`src/rtl/pp_resolve_pipe_if.sv`:
```
// Handshake and data bundle for pp_resolve_pipe.
// master: upstream/downstream environment side, slave: the resolver itself.
interface pp_resolve_pipe_if #(
   parameter int unsigned width = 32
);
   logic             in_valid;
   logic             in_ready;
   logic [width-1:0] s_u_m;
   logic [width-1:0] c_arr_y;
   logic             out_valid;
   logic             out_ready;
   logic [width-1:0] result;
   logic             ovf;
   logic [1:0]       occupancy;

   modport master (
      output in_valid, s_u_m, c_arr_y, out_ready,
      input  in_ready, out_valid, result, ovf, occupancy
   );

   modport slave (
      input  in_valid, s_u_m, c_arr_y, out_ready,
      output in_ready, out_valid, result, ovf, occupancy
   );
endinterface

```
`src/rtl/pp_resolve_pipe.sv`:
```
// Two-stage carry-save resolver: result = (s_u_m + (c_arr_y << 1)) mod 2^width.
// Stage 1 adds the low halves, stage 2 adds the upper halves plus the low carry.
// Optional macro PP_RESOLVE_OVF_EN enables the ovf flag (upper carry-out OR
// c_arr_y[width-1]); when undefined, ovf is tied to 0.
// width must be even and at least 4.
module pp_resolve_pipe #(
   parameter int unsigned width = 32
) (
   input logic              clk,
   input logic              rst_n,
   pp_resolve_pipe_if.slave bus
);

   localparam int unsigned half = width / 2;

   logic             s1_valid;
   logic             s2_valid;
   logic [half-1:0]  s1_lo;
   logic             s1_cout;
   logic [half-1:0]  s1_s_hi;
   logic [half-1:0]  s1_c_hi;
   logic [width-1:0] result_q;
   logic [1:0]       occ_q;

   logic [half:0]    lo_sum;
   logic             s2_load;
   logic             s1_adv;
   logic             in_rdy;
   logic             in_fire;
   logic             out_fire;

`ifdef PP_RESOLVE_OVF_EN
   logic             s1_c_top;
   logic             ovf_q;
   logic [half:0]    hi_sum;
`else
   logic [half-1:0]  hi_sum;
`endif

   // Handshake: stage 2 loads when empty or draining; stage 1 follows it.
   always_comb begin
      s2_load  = !s2_valid || bus.out_ready;
      s1_adv   = s1_valid && s2_load;
      in_rdy   = !s1_valid || s1_adv;
      in_fire  = bus.in_valid && in_rdy;
      out_fire = s2_valid && bus.out_ready;
   end

   // Low-half add; the shifted carry row contributes a 0 at bit 0.
   always_comb begin
      lo_sum = {1'b0, bus.s_u_m[half-1:0]} + {1'b0, bus.c_arr_y[half-2:0], 1'b0};
   end

   // Upper-half add from the registered halves plus the stage-1 carry.
   always_comb begin
`ifdef PP_RESOLVE_OVF_EN
      hi_sum = {1'b0, s1_s_hi} + {1'b0, s1_c_hi} + {{half{1'b0}}, s1_cout};
`else
      hi_sum = s1_s_hi + s1_c_hi + {{(half-1){1'b0}}, s1_cout};
`endif
   end

   // Stage valid flags and occupancy count.
   always_ff @(posedge clk or negedge rst_n) begin
      if (!rst_n) begin
         s1_valid <= 1'b0;
         s2_valid <= 1'b0;
         occ_q    <= '0;
      end else begin
         if (in_fire)
            s1_valid <= 1'b1;
         else if (s1_adv)
            s1_valid <= 1'b0;
         if (s2_load)
            s2_valid <= s1_valid;
         case ({in_fire, out_fire})
            2'b10:   occ_q <= occ_q + 2'd1;
            2'b01:   occ_q <= occ_q - 2'd1;
            default: occ_q <= occ_q;
         endcase
      end
   end

   // Stage-1 datapath capture; upper carry half is the row shifted by one.
   always_ff @(posedge clk) begin
      if (in_fire) begin
         s1_lo   <= lo_sum[half-1:0];
         s1_cout <= lo_sum[half];
         s1_s_hi <= bus.s_u_m[width-1:half];
         s1_c_hi <= bus.c_arr_y[width-2:half-1];
      end
   end

   // Output register; holds while the consumer stalls.
   always_ff @(posedge clk or negedge rst_n) begin
      if (!rst_n)
         result_q <= '0;
      else if (s1_adv)
         result_q <= {hi_sum[half-1:0], s1_lo};
   end

`ifdef PP_RESOLVE_OVF_EN
   // Carry row MSB is lost by the shift; carry it along with stage 1.
   always_ff @(posedge clk) begin
      if (in_fire)
         s1_c_top <= bus.c_arr_y[width-1];
   end

   // Overflow flag travels with its result.
   always_ff @(posedge clk or negedge rst_n) begin
      if (!rst_n)
         ovf_q <= 1'b0;
      else if (s1_adv)
         ovf_q <= hi_sum[half] | s1_c_top;
   end

   assign bus.ovf = ovf_q;
`else
   assign bus.ovf = 1'b0;
`endif

   assign bus.in_ready  = in_rdy;
   assign bus.out_valid = s2_valid;
   assign bus.result    = result_q;
   assign bus.occupancy = occ_q;

endmodule

```
`src/flat_wrapper.sv`:
```
// flat-port wrapper written by rule: the top's interface ports become plain ports
module pp_resolve_pipe_flat 
#(
   parameter int unsigned width = 32
)
  (clk, rst_n, bus_in_valid, bus_s_u_m, bus_c_arr_y, bus_out_ready, bus_in_ready, bus_out_valid, bus_result, bus_ovf, bus_occupancy);
  pp_resolve_pipe_if #(.width(width)) bus_i ();
  input logic clk;
  input logic rst_n;
  input wire logic [$bits(bus_i.in_valid)-1:0] bus_in_valid;
  input wire logic [$bits(bus_i.s_u_m)-1:0] bus_s_u_m;
  input wire logic [$bits(bus_i.c_arr_y)-1:0] bus_c_arr_y;
  input wire logic [$bits(bus_i.out_ready)-1:0] bus_out_ready;
  output wire logic [$bits(bus_i.in_ready)-1:0] bus_in_ready;
  output wire logic [$bits(bus_i.out_valid)-1:0] bus_out_valid;
  output wire logic [$bits(bus_i.result)-1:0] bus_result;
  output wire logic [$bits(bus_i.ovf)-1:0] bus_ovf;
  output wire logic [$bits(bus_i.occupancy)-1:0] bus_occupancy;
  assign bus_i.in_valid = bus_in_valid;
  assign bus_i.s_u_m = bus_s_u_m;
  assign bus_i.c_arr_y = bus_c_arr_y;
  assign bus_i.out_ready = bus_out_ready;
  assign bus_in_ready = bus_i.in_ready;
  assign bus_out_valid = bus_i.out_valid;
  assign bus_result = bus_i.result;
  assign bus_ovf = bus_i.ovf;
  assign bus_occupancy = bus_i.occupancy;
  pp_resolve_pipe #(.width(width)) u_core (.clk(clk), .rst_n(rst_n), .bus(bus_i));
endmodule
```
`config.mk`:
```
export PLATFORM = ihp-sg13g2
export DESIGN_NAME = pp_resolve_pipe_flat
export DESIGN_NICKNAME = d
export VERILOG_FILES = /design/src/rtl/pp_resolve_pipe_if.sv /design/src/rtl/pp_resolve_pipe.sv /design/src/flat_wrapper.sv
export SDC_FILE = /design/constraint.sdc
export NUM_CORES = 1
export LEC_CHECK = 0
export BUFFER_PORTS_ARGS = -buffer_cell sg13g2_buf_2
export CORE_MARGIN = 30
export CORE_UTILIZATION = 35
export DETAILED_ROUTE_END_ITERATION = 8
export SLEW_MARGIN = 0
export SYNTH_ARGS = -nofsm -noshare
export SYNTH_HDL_FRONTEND = slang
export SYNTH_SLANG_ARGS = --single-unit
```
`constraint.sdc`:
```
create_clock -name clk -period 1.4 [get_ports clk]
set_input_delay 0.07 -clock clk [delete_from_list [all_inputs] [get_ports clk]]
set_output_delay 0.07 -clock clk [all_outputs]
set_load 0.01 [all_outputs]
```
==> reports/metrics.cfg, run 1 <==
[routing]
dr_total_vias = 4493
drt_drc_violations_left = 0
drt-wirelength-per-cell_um = 24.9
drt-pass1-iter-count = 4
vias_per_cell = 5.47
drtAntennaViolNets = 0
detailedRoute.firstIterationViolations = 200
totalWireLength_um = 20500

[critical_path]
critical_path_source = u_core.s1_c_hi[1]
regToRegSetupSlack_ns = -0.16
criticalPathCategory = reg -> reg
required_ns = 1.57
crit_path_max_fanout = 3
cp-end-kind = flop
crit_path_start_kind = flop
worst_ep_arrival_time_ns = 1.73
timing.rr.start = u_core.s1_c_hi[1]

[hold_path]
hp-start = bus_c_arr_y[14]
hold_path_class = in -> reg

[synth]
ys_seq_elements = 85
netlist.area_leader.share = 0.463
netlist_top_cells_area = sg13g2_dfrbpq_1 (46%), sg13g2_mux2_1 (8.3%), sg13g2_xnor2_1 (6.5%), sg13g2_o21ai_1 (6.3%), sg13g2_nand2_1 (5.2%)
mappedNetlistArea_um2 = 9000
netlist_instances = 539
synth_sequential_area_ratio = 0.463
synthDominantAreaCellType = sg13g2_dfrbpq_1
yosys_warnings = 1
netlist-cell-type-count = 38
syn_avg_cell_area_um2 = 16.7

[finish]
final_common_cell = sg13g2_buf_2
register_area_um2 = 4190
multiInputGateArea_um2 = 4370
nFillCells = 1485
final_cell_area_um2 = 12300
diodes = 0
layout.cells.most_common_list = sg13g2_buf_2 (118), sg13g2_buf_1 (88), sg13g2_dfrbpq_1 (73)
post_layout_nonfiller_instances = 822
share_of_layout_cells_above_drive_strength_1 = 0.218
layout_overhead_on_the_synthesized_area_pct = 36.4
fin_nets = 881

[sta]
setup_slack_ns = -0.158
final_setup_vio_count = 6
final.setup_skew_ns = 0.00637
timing.hold.ws_ns = 0.0247
fin_hold_viols = 0
timing.final.crit_period_ns = 1.56
maxSlewHeadroom = 0.894
share_of_the_clock_period_used_by_the_worst_path = 1.11
timing.final.max_slew_violations = 0
tightestPinTransition_ns = 0.266
rsz0062_at_grt = true
drv_fanout = 1
max_clock_freq_ghz = 0.642

[floorplan]
ios = 105
tapCellCount = 0
die_x_um = 220
rows = 42
core_region_area_um2 = 25400
die_h_um = 220
floorplan.die_area_um2 = 48500
initial_core_util = 0.354

[placed_design]
post-place-ws_ns = -0.147
finalWeightedCongestion = 0.562
post-dp-hpwl_um = 16600
numPortBuffers = 102
placed_cell_area_um2 = 10700
post-place-cells = 750

[clock_tree]
numCtsBuffers = 17
cts.root.buffer_cell = sg13g2_buf_8
clk_transition_reported_paths_ns = 0.03
cts-root-to-sink-buffers = 2
cts_tree = built
clkLatencyLatePin_ns = 0.30
cts.sink_count = 85
htreeDepth = 4

[global_route]
grt.total_usage = 0.0557
grt_first_pass_wirelength_um = 31000
largest_net_degree_at_the_start_of_global_routing = 17
via_count_of_the_first_global_routing_pass = 4628
antenna_found_initial = 0
grt_overflow_total = 0

[power]
power.ir.vdd_worst_v = 0.0158
power_report.internal_total_mw = 6.87
clockPowerShare = 0.286
p_leak_nw = 905
powerDensity_nw_per_um2 = 726
totalPowerFinal_mw = 8.91
pwr-share-seq = 0.490
power_frac_comb = 0.224
netSwitchingPower_mw = 2.04
p_sw_frac = 0.229

[outcome]
violations_in_the_final_reports = fanout limit, setup timing
status = finished with violations

[job]
drv_cap = 0

==> registers in the layout, summed over array words and instances (netlist names) <==
| name | count |
|---|---|
| u_core.bus.result | 32 |
| u_core.s1_c_hi | 16 |
| u_core.s1_lo | 16 |
| u_core.s1_s_hi | 16 |
| u_core.bus.occupancy | 2 |
| u_core.bus.out_valid | 1 |
| u_core.s1_cout | 1 |
| u_core.s1_valid | 1 |
==> metrics by stage <==
| step | TNS, ns | utilization |
|---|---|---|
| CTS | -0.498 | 0.480 |
| finish | -0.582 | 0.484 |
| detailed placement | -1.17 | 0.421 |
| floorplan | -0.155 | - |
| global route | -1.34 | 0.484 |
| global placement | -0.742 | 0.421 |
==> area by class of cell <==
cell class / count / share of cell area
multi-input cells: 391 / 0.356
clock inverters: 11 / 0.00488
clock buffers: 17 / 0.0611
inverters: 20 / 0.00887
flip-flops and latches: 85 / 0.341
repair buffers: 248 / 0.199
tie cells: 50 / 0.0296
==> path summary, 6_finish.rpt <==
| path | depth (start not counted) | endpoint |
|---|---|---|
| hold reg to reg | 1 | u_core.bus.occupancy[1] |
| min in group asynchronous | 2 | u_core.bus.result[23] |
| setup / recovery | 13 | u_core.bus.result[31] |
| hold / removal | 3 | u_core.s1_cout |
| max in group asynchronous | 4 | u_core.bus.result[5] |
| setup reg to reg | 13 | u_core.bus.result[31] |
==> metal layers <==
metal	routed length (µm)	global-route usage	part of all wire
Metal4	447	0.000540	0.022
Metal2	11200	0.141	0.55
Metal3	8810	0.0874	0.43
Metal5	0	0	0
==> cell usage after synthesis <==
cell type / instances
sg13g2_tielo: 1
sg13g2_and4_1: 2
sg13g2_nand3b_1: 2
sg13g2_or4_1: 1
sg13g2_nand2_1: 65
sg13g2_nand3_1: 20
sg13g2_inv_1: 20
sg13g2_buf_4: 4
sg13g2_or2_1: 10
sg13g2_a21oi_2: 3
sg13g2_nor3_1: 11
sg13g2_nand2_2: 1
sg13g2_nand4_1: 4
sg13g2_nor4_2: 1
sg13g2_buf_8: 4
sg13g2_o21ai_1: 62
sg13g2_nor3_2: 1
sg13g2_dfrbpq_1: 85
sg13g2_and4_2: 1
sg13g2_buf_1: 28
sg13g2_or3_1: 2
sg13g2_buf_2: 5
sg13g2_nand2b_1: 7
sg13g2_xnor2_1: 40
sg13g2_nor4_1: 8
sg13g2_a21o_2: 1
sg13g2_nor2_2: 2
sg13g2_mux2_1: 41
sg13g2_a21o_1: 9
sg13g2_a221oi_1: 13
sg13g2_and2_1: 8
sg13g2_nor2_1: 28
sg13g2_and3_1: 5
sg13g2_nor2b_1: 1
sg13g2_a21oi_1: 19
sg13g2_tiehi: 1
sg13g2_xor2_1: 19
sg13g2_a22oi_1: 4
==> timing repair <==
action                                  CTS  global route
cloned                                    0             0
pin swaps                                20            21
hold endpoints to repair                 38             0
resized for setup                        18            19
setup buffers                             5             4
hold buffers                             35             0
endpoints found under the setup margin    7             8
==> critical path, stage by stage (launching register included) <==
cell	delay (ns)
sg13g2_dfrbpq_2	0.20
sg13g2_buf_8	0.08
sg13g2_nand2_2	0.04
sg13g2_nand2_2	0.04
sg13g2_a221oi_1	0.10
sg13g2_buf_2	0.14
sg13g2_buf_2	0.09
sg13g2_nor2_2	0.03
sg13g2_a221oi_1	0.18
sg13g2_buf_2	0.13
sg13g2_a221oi_1	0.06
sg13g2_or3_1	0.21
sg13g2_a21oi_2	0.07
sg13g2_nand3b_1	0.07
==> logic make-up (layout without fill, tap and decap cells) <==
kind of cell,count (synthesis),after routing,synth area share
muxes,41,41,0.0827
other,2,50,0.00161
and+or+nand+nor,180,180,0.174
buffers and inverters,61,296,0.0567
xor gates and xnor gates,59,59,0.0952
AOI/OAI and AO/OA,111,111,0.127
DFF,85,85,0.463
==> power by group through the flow <==
stage / clock, mW / sequential (mW) / combinational, mW
2_1_floorplan: 0 / 4.39 / 1.03
3_3_place_gp: 0 / 4.36 / 1.82
3_5_place_dp: 0 / 4.38 / 1.86
4_1_cts: 2.59 / 4.37 / 1.99
5_1_grt: 2.68 / 4.43 / 2.20
6_report: 2.55 / 4.37 / 1.99
Power figures use the tool's default switching activity.
==> run 2: changes to the inputs <==
ABC_AREA = 1   (was not set)
==> run 2 against run 1 <==
  * The run still ends with fanout limit, setup timing unresolved
  * Synthesized cell count is 14% lower
  * Combinational power is 7% lower
  * Die area is 9.5% lower
  * Hold slack worse by 0.0065 ns
  * Sequential share of layout area is 3.9 points higher
  * Global-route usage is 0.61 points lower
  * First-iteration DRC count is 34% lower
==> reports/metrics.cfg, run 2 <==
[global_route]
antenna_found_initial = 0  ; unchanged
grt_first_pass_wirelength_um = 24800  ; -20%
grt.total_usage = 0.0496  ; -0.00610
largest_net_degree_at_the_start_of_global_routing = 17  ; unchanged
via_count_of_the_first_global_routing_pass = 3792  ; -18%
grt_overflow_total = 0  ; unchanged

[critical_path]
timing.rr.end = u_core.bus.result[30]
crit_path_max_fanout = 3  ; unchanged
worst_ep_arrival_time_ns = 1.76  ; +0.03 ns
criticalPathCategory = reg -> reg
regToRegSetupSlack_ns = -0.18  ; -0.02 ns
crit_path_start_kind = flop
cp-end-kind = flop
required_ns = 1.58  ; about the same
worst-r2r-cell-count = 22  ; +9
timing.rr.start = u_core.s1_c_hi[0]

[job]
drv_cap = 0  ; unchanged

[finish]
final_common_cell = sg13g2_buf_2
nFillCells = 1282  ; -14%
share_of_layout_cells_above_drive_strength_1 = 0.217  ; -0.000370
flip_flop_count_of_the_largest_register_all_copies_and_words_added = 32  ; unchanged
layout.cells.most_common_list = sg13g2_buf_2 (105), sg13g2_dfrbpq_1 (83), sg13g2_buf_1 (73)
multiInputGateArea_um2 = 3340  ; -24%
fin_util = 0.498  ; +0.0143
diodes = 0  ; unchanged
layout_overhead_on_the_synthesized_area_pct = 39.9
register_area_um2 = 4170  ; -0.43%
fin_nets = 791  ; -10%

[synth]
netlist_instances = 461  ; -14%
ys_seq_elements = 85  ; unchanged
synth-xor-area-share = 0.0686  ; -0.0267
synth_flop_cell = sg13g2_dfrbpq_1
synthDominantAreaCellType = sg13g2_dfrbpq_1
yosys_warnings = 1  ; unchanged
syn_avg_cell_area_um2 = 17.0  ; +1.8%
main_combinational_cell_family_by_area_after_synthesis = simple AND/OR/NAND/NOR gates
compound_cell_area_share_of_the_yosys_netlist = 0.0743  ; -0.0523
synth_sequential_area_ratio = 0.531  ; +0.0686
synth_simple_gate_area_frac = 0.194  ; +0.0200
netlist.area_leader.share = 0.531  ; +0.0686
netlist_top_cells_area = sg13g2_dfrbpq_1 (53%), sg13g2_mux2_1 (8.3%), sg13g2_nand2_1 (7.5%), sg13g2_a21oi_1 (4.9%), sg13g2_nor2_1 (4.5%)
muxShareOfSynthArea = 0.0834  ; +0.000676
netlist-cell-type-count = 25  ; -34%
post_synth_most_frequent_cells = sg13g2_dfrbpq_1 (85), sg13g2_nand2_1 (81), sg13g2_nor2_1 (49)
cell_with_the_most_instances_after_synthesis = sg13g2_dfrbpq_1
mappedNetlistArea_um2 = 7830  ; -13%

[sta]
setup_slack_ns = -0.181  ; -0.0232 ns
timing.final.crit_period_ns = 1.58  ; +0.0232 ns
final_setup_vio_count = 6  ; unchanged
fin_hold_viols = 0  ; unchanged
drv_fanout = 1  ; unchanged
max_clock_freq_ghz = 0.632  ; -1.5%
timing.hold.ws_ns = 0.0182  ; -0.00651 ns
maxSlewHeadroom = 0.900  ; +0.00608
final.setup_skew_ns = 0.00652  ; +0.000153 ns
rsz0062_at_grt = true
tightestPinTransition_ns = 0.250  ; -0.0152 ns
timing.final.max_slew_violations = 0  ; unchanged
share_of_the_clock_period_used_by_the_worst_path = 1.13  ; +0.0166

[clock_tree]
cts.root.buffer_cell = sg13g2_buf_8
htreeDepth = 4  ; unchanged
clkLatencyLatePin_ns = 0.29  ; about the same
cts-root-to-sink-buffers = 2  ; unchanged
clk_transition_reported_paths_ns = 0.03  ; about the same
numCtsBuffers = 17  ; unchanged
cts.sink_count = 85  ; unchanged
cts_tree = built

[routing]
drtAntennaViolNets = 0  ; unchanged
vias_per_cell = 4.98  ; -9.0%
drt-wirelength-per-cell_um = 22.1  ; -12%
dr_total_vias = 3662  ; -18%
totalWireLength_um = 16200  ; -21%
drt_drc_violations_left = 0  ; unchanged
detailedRoute.firstIterationViolations = 133  ; -34%
drt-pass1-iter-count = 4  ; unchanged

[floorplan]
ios = 105  ; unchanged
die_h_um = 210  ; -4.9%
initial_core_util = 0.356  ; +0.00151
tapCellCount = 0  ; unchanged
rows = 39  ; -7.1%
floorplan.die_area_um2 = 43900  ; -9.5%
core_region_area_um2 = 22000  ; -13%
die_x_um = 210  ; -4.9%

[outcome]
status = finished with violations
violations_in_the_final_reports = fanout limit, setup timing

[placed_design]
numPortBuffers = 102  ; unchanged
post-place-ws_ns = -0.182  ; -0.0355 ns
post-dp-hpwl_um = 12900  ; -22%
finalWeightedCongestion = 0.534  ; -5.0%

[power]
p_leak_nw = 765  ; -16%
power.ir.vdd_worst_v = 0.0126  ; -20%
powerDensity_nw_per_um2 = 801  ; +10%

[hold_path]
hold_path_class = in -> async

run 2: changes by cell type after synthesis, sizes merged, moves of 5 or more:
cell	previous run	this run
and2	8	0
nor2	30	49
xnor2	40	16
mux2	41	36
a21o	10	0
a21oi	22	42
o21ai	62	21
a221oi	13	0
nor3	12	1
nand2	66	99
nor4	9	0
and3	5	0
inv	20	34
buf	41	15
run 2: layout make-up:
type	instances	area share
Sequential cell	85	0.380
Multi-Input combinational cell	325	0.305
Timing Repair Buffer	210	0.187
Clock buffer	21	0.0710
Tie cell	50	0.0331
Inverter	34	0.0180
Clock inverter	11	0.00546
run 2: report_power, final:
part	internal, mW	switching (mW)
sequential	4.12	0.248
combinational	0.944	0.913
clock	1.76	0.782
total	6.83	1.94
run 2: metrics by stage:
stage	area, µm²	power, mW	instances	setup TNS (ns)
finish	11000	8.78	736	-0.561
global route	11000	9.21	736	-1.88
CTS	10900	8.87	734	-0.636
detailed placement	9480	6.17	660	-1.07
global placement	9480	6.12	660	-0.613
floorplan	8210	5.37	509	-0.159
run 2: routing by layer:
metal   global-route usage  up-vias  wire length [µm]
Metal5                   0        -                 0
Metal4                   0        0               166
Metal3              0.0771       36              6850
Metal2               0.127     1583              9230
Metal1                   -     2043                 -
run 2: cells by family after synthesis:
logic type | Yosys count
buffers and inverters | 49
other | 2
DFF | 85
and+or+nand+nor | 188
AOI/OAI and AO/OA | 64
muxes | 36
xor gates and xnor gates | 37
run 2: worst max path at each step:
stage	to	slack, ns	depth (start not counted)	start
6_report	u_core.bus.result[30]	-0.18	22	u_core.s1_c_hi[0]
5_1_grt	u_core.bus.result[30]	-0.38	22	u_core.s1_c_hi[0]
3_3_place_gp	u_core.bus.result[30]	-0.14	22	u_core.s1_c_hi[0]
4_1_cts	u_core.bus.result[30]	-0.16	22	u_core.s1_c_hi[0]
2_1_floorplan	u_core.bus.result[30]	-0.08	22	u_core.s1_c_hi[0]
3_5_place_dp	u_core.bus.result[30]	-0.18	22	u_core.s1_s_hi[0]
run 2: repair_timing:
item,in CTS,in global routing
pin swaps,4,7
gates resized for setup,3,4
endpoints found under the hold margin,33,0
setup buffers,12,8
endpoints found under the setup margin,6,12
hold buffers,33,0
run 2: worst max-delay path, stage by stage, from the launching register on:
cell             delay (ns)
sg13g2_dfrbpq_2        0.19
sg13g2_nor2_2          0.04
sg13g2_o21ai_1         0.11
sg13g2_nand2_1         0.08
sg13g2_nand2_2         0.05
sg13g2_nand2_2         0.05
sg13g2_nand2_2         0.04
sg13g2_nand2_2         0.05
sg13g2_nand2_2         0.04
sg13g2_nand2_2         0.05
sg13g2_nand2_2         0.04
sg13g2_nand2_2         0.06
sg13g2_nand2_2         0.04
sg13g2_nand3_1         0.08
sg13g2_nand2_2         0.05
sg13g2_nand2_2         0.06
sg13g2_nand3_1         0.06
sg13g2_nand3_1         0.11
sg13g2_nand2b_1        0.08
sg13g2_nand2_1         0.06
sg13g2_nand2b_1        0.04
sg13g2_nand3_1         0.06
sg13g2_nand2_1         0.04
==> run 3: changes to the inputs <==
HOLD_SLACK_MARGIN = 0.05   (was not set)
TNS_END_PERCENT = 1   (was not set)
==> run 3 against run 2 <==
  * The flow still finishes with violations (fanout limit, setup timing)
  * Count of clock-buffer cells in the layout unchanged
  * Sequential power about the same
  * Clock power about the same
  * Clock skew up 0.0075 ns
  * First-iteration DRC count down 11%
  * Register-to-register slack better by 0.02 ns
  * Critical path depth unchanged
==> reports/metrics.cfg, run 3 (synthesis gave the netlist of run 2 again) <==
[routing]
metal3WireLength_um = 6780  ; -1.0%
detail_route.wirelength.metal2_um = 9270  ; +0.40%
drt-pass1-iter-count = 4  ; unchanged
routed-wl-metal4_um = 122  ; -27%
dr_total_vias = 3664  ; +0.055%
drt_drc_violations_left = 0  ; unchanged
detailedRoute.firstIterationViolations = 119  ; -11%
drt-wirelength-per-cell_um = 21.6  ; -2.1%
route.top_layer_used = Metal4
totalWireLength_um = 16200  ; -0.46%
vias_per_cell = 4.90  ; -1.6%
drtAntennaViolNets = 0  ; unchanged

[floorplan]
die_x_um = 210  ; unchanged
tapCellCount = 0  ; unchanged
initial_core_util = 0.356  ; unchanged
rows = 39  ; unchanged
floorplan.die_area_um2 = 43900  ; unchanged
core_region_area_um2 = 22000  ; unchanged
ios = 105  ; unchanged
die_h_um = 210  ; unchanged

[global_route]
grt_first_pass_wirelength_um = 24900  ; +0.70%
antenna_found_initial = 0  ; unchanged
via_count_of_the_first_global_routing_pass = 3829  ; +0.98%
grt.total_usage = 0.0499  ; +0.000217
grt_overflow_total = 0  ; unchanged
largest_net_degree_at_the_start_of_global_routing = 17  ; unchanged

[sta]
tightestPinTransition_ns = 0.227  ; -0.0232 ns
final_setup_vio_count = 7  ; +1
maxSlewHeadroom = 0.909  ; +0.00926
max_clock_freq_ghz = 0.641  ; +1.4%
setup_slack_ns = -0.159  ; +0.0220 ns
timing.final.max_slew_violations = 0  ; unchanged
rsz0062_at_grt = true
timing.final.crit_period_ns = 1.56  ; -0.0220 ns
final.setup_skew_ns = 0.0140  ; +0.00748 ns
finalSetupTns_ns = -0.548  ; +0.0134 ns
share_of_the_clock_period_used_by_the_worst_path = 1.11  ; -0.0157
fin_hold_viols = 0  ; unchanged
drv_fanout = 1  ; unchanged

[finish]
diodes = 0  ; unchanged
multiInputGateArea_um2 = 3330  ; about the same
share_of_layout_cells_above_drive_strength_1 = 0.221  ; +0.00320
layout.cells.most_common_list = sg13g2_buf_2 (110), sg13g2_dfrbpq_1 (83), sg13g2_buf_1 (79)
flip_flop_count_of_the_largest_register_all_copies_and_words_added = 32  ; unchanged
layout_overhead_on_the_synthesized_area_pct = 41.1
final_common_cell = sg13g2_buf_2
post_layout_nonfiller_instances = 748  ; +1.6%
final_cell_area_um2 = 11100  ; +0.89%
fin_nets = 803  ; +1.5%
register_area_um2 = 4170  ; unchanged
fin_util = 0.502  ; +0.00445
nFillCells = 1264  ; -1.4%

[critical_path]
worst_ep_arrival_time_ns = 1.75  ; about the same
crit_path_start_kind = flop
cp-end-kind = flop
critical_path.max_stage_delay_ns = 0.20  ; about the same
criticalPathCategory = reg -> reg
timing.rr.start = u_core.s1_s_hi[0]
worstPathCellList = nor2_2 -> o21ai_1 -> nand2_1 -> nand2_2 -> nand2_2 -> nand2_2 -> nand2_2 -> nand2_2 -> nand2_2 -> nand2_2 -> nand2_2 -> nand2_2 -> nand3_1 -> nand2_2 -> nand2_2 -> nand3_1 -> nand3_1 -> nand2b_1 -> nand2_1 -> nand2b_1 -> nand3_1 -> nand2_1
worst-r2r-cell-count = 22  ; unchanged
regToRegSetupSlack_ns = -0.16  ; +0.02 ns
crit_path_frequent_cell = sg13g2_nand2_2
slowest_stage = sg13g2_dfrbpq_2
crit_path_max_fanout = 3  ; unchanged
required_ns = 1.59  ; about the same
timing.rr.end = u_core.bus.result[30]

[outcome]
status = finished with violations
violations_in_the_final_reports = fanout limit, setup timing

[power]
powerDensity_nw_per_um2 = 797  ; -0.47%
totalPowerFinal_mw = 8.81  ; +0.42%
p_leak_nw = 763  ; -0.25%
power.ir.vdd_worst_v = 0.0314  ; +150%

[clock_tree]
cts-root-to-sink-buffers = 2  ; unchanged
clkLatencyLatePin_ns = 0.30  ; about the same
htreeDepth = 4  ; unchanged
clk_transition_reported_paths_ns = 0.03  ; about the same
cts.sink_count = 85  ; unchanged
cts.root.buffer_cell = sg13g2_buf_8
numCtsBuffers = 17  ; unchanged
cts_tree = built

[placed_design]
placed_cell_area_um2 = 9500  ; +0.23%
numPortBuffers = 102  ; unchanged
post-dp-hpwl_um = 13200  ; +1.9%
post-place-cells = 664  ; +0.61%
finalWeightedCongestion = 0.532  ; -0.28%

[hold_path]
hp-start = bus_s_u_m[1]
hold_path_class = in -> reg
whs_path_depth = 4
min_delay_worst_endpoint = u_core.s1_lo[1]

[job]
drv_cap = 0  ; unchanged

## run 3: cell count changes in the layout (fill, tap and decap cells not counted), sizes merged
| cell | previous run | this run |
|---|---|---|
| buf | 198 | 208 |
| dlygate4sd3 | 33 | 35 |
## run 3: routing by layer
metal / track usage / vias to the layer above
Metal5: 0 / -
Metal4: 0 / 0
Metal3: 0.0776 / 21
Metal2: 0.127 / 1582
Metal1: - / 2061
## run 3: worst max-delay path by stage
stage	startpoint	end	slack (ns)	depth (start not counted)
final	u_core.s1_s_hi[0]	u_core.bus.result[30]	-0.16	22
after global routing	u_core.s1_c_hi[0]	u_core.bus.result[30]	-0.34	22
after CTS	u_core.s1_s_hi[0]	u_core.bus.result[30]	-0.15	22
after detailed placement	u_core.s1_s_hi[0]	u_core.bus.result[30]	-0.17	22
after global placement	u_core.s1_c_hi[0]	u_core.bus.result[30]	-0.15	22
after floorplan	u_core.s1_c_hi[0]	u_core.bus.result[30]	-0.08	22
## run 3: final cells by class
| class | count | share of cell area |
|---|---|---|
| flip-flops and latches | 85 | 0.377 |
| multi-input cells | 325 | 0.302 |
| repair buffers | 222 | 0.195 |
| clock buffers | 21 | 0.0704 |
| tie cells | 50 | 0.0328 |
| inverters | 34 | 0.0181 |
| clock inverters | 11 | 0.00542 |
## run 3: power breakdown
| group | internal (mW) | switching (mW) |
|---|---|---|
| combinational | 0.956 | 0.934 |
| clock | 1.77 | 0.791 |
| sequential | 4.12 | 0.241 |
| total | 6.84 | 1.97 |
## run 3: what timing repair did
item,4_1_cts,5_1_grt
resized for setup,1,6
endpoints found under the setup margin,6,9
hold endpoints to repair,35,0
setup buffers,17,1
hold buffers,35,0
pin swaps,2,2
## run 3: worst max-delay path: cells and delay by family, from the launching register on
family	cells	cell delay [ns]
AND/OR/NAND/NOR	21	1.11
flip-flops	1	0.20
AO/OA/AOI/OAI	1	0.12
## run 3: through the flow
stage | hold slack, ns | setup slack (ns)
after detailed placement | 0.254 | -0.168
after CTS | 0.0668 | -0.146
after global routing | 0.0725 | -0.336
final | 0.0830 | -0.159
after global placement | 0.250 | -0.154
after floorplan | 0.167 | -0.0770
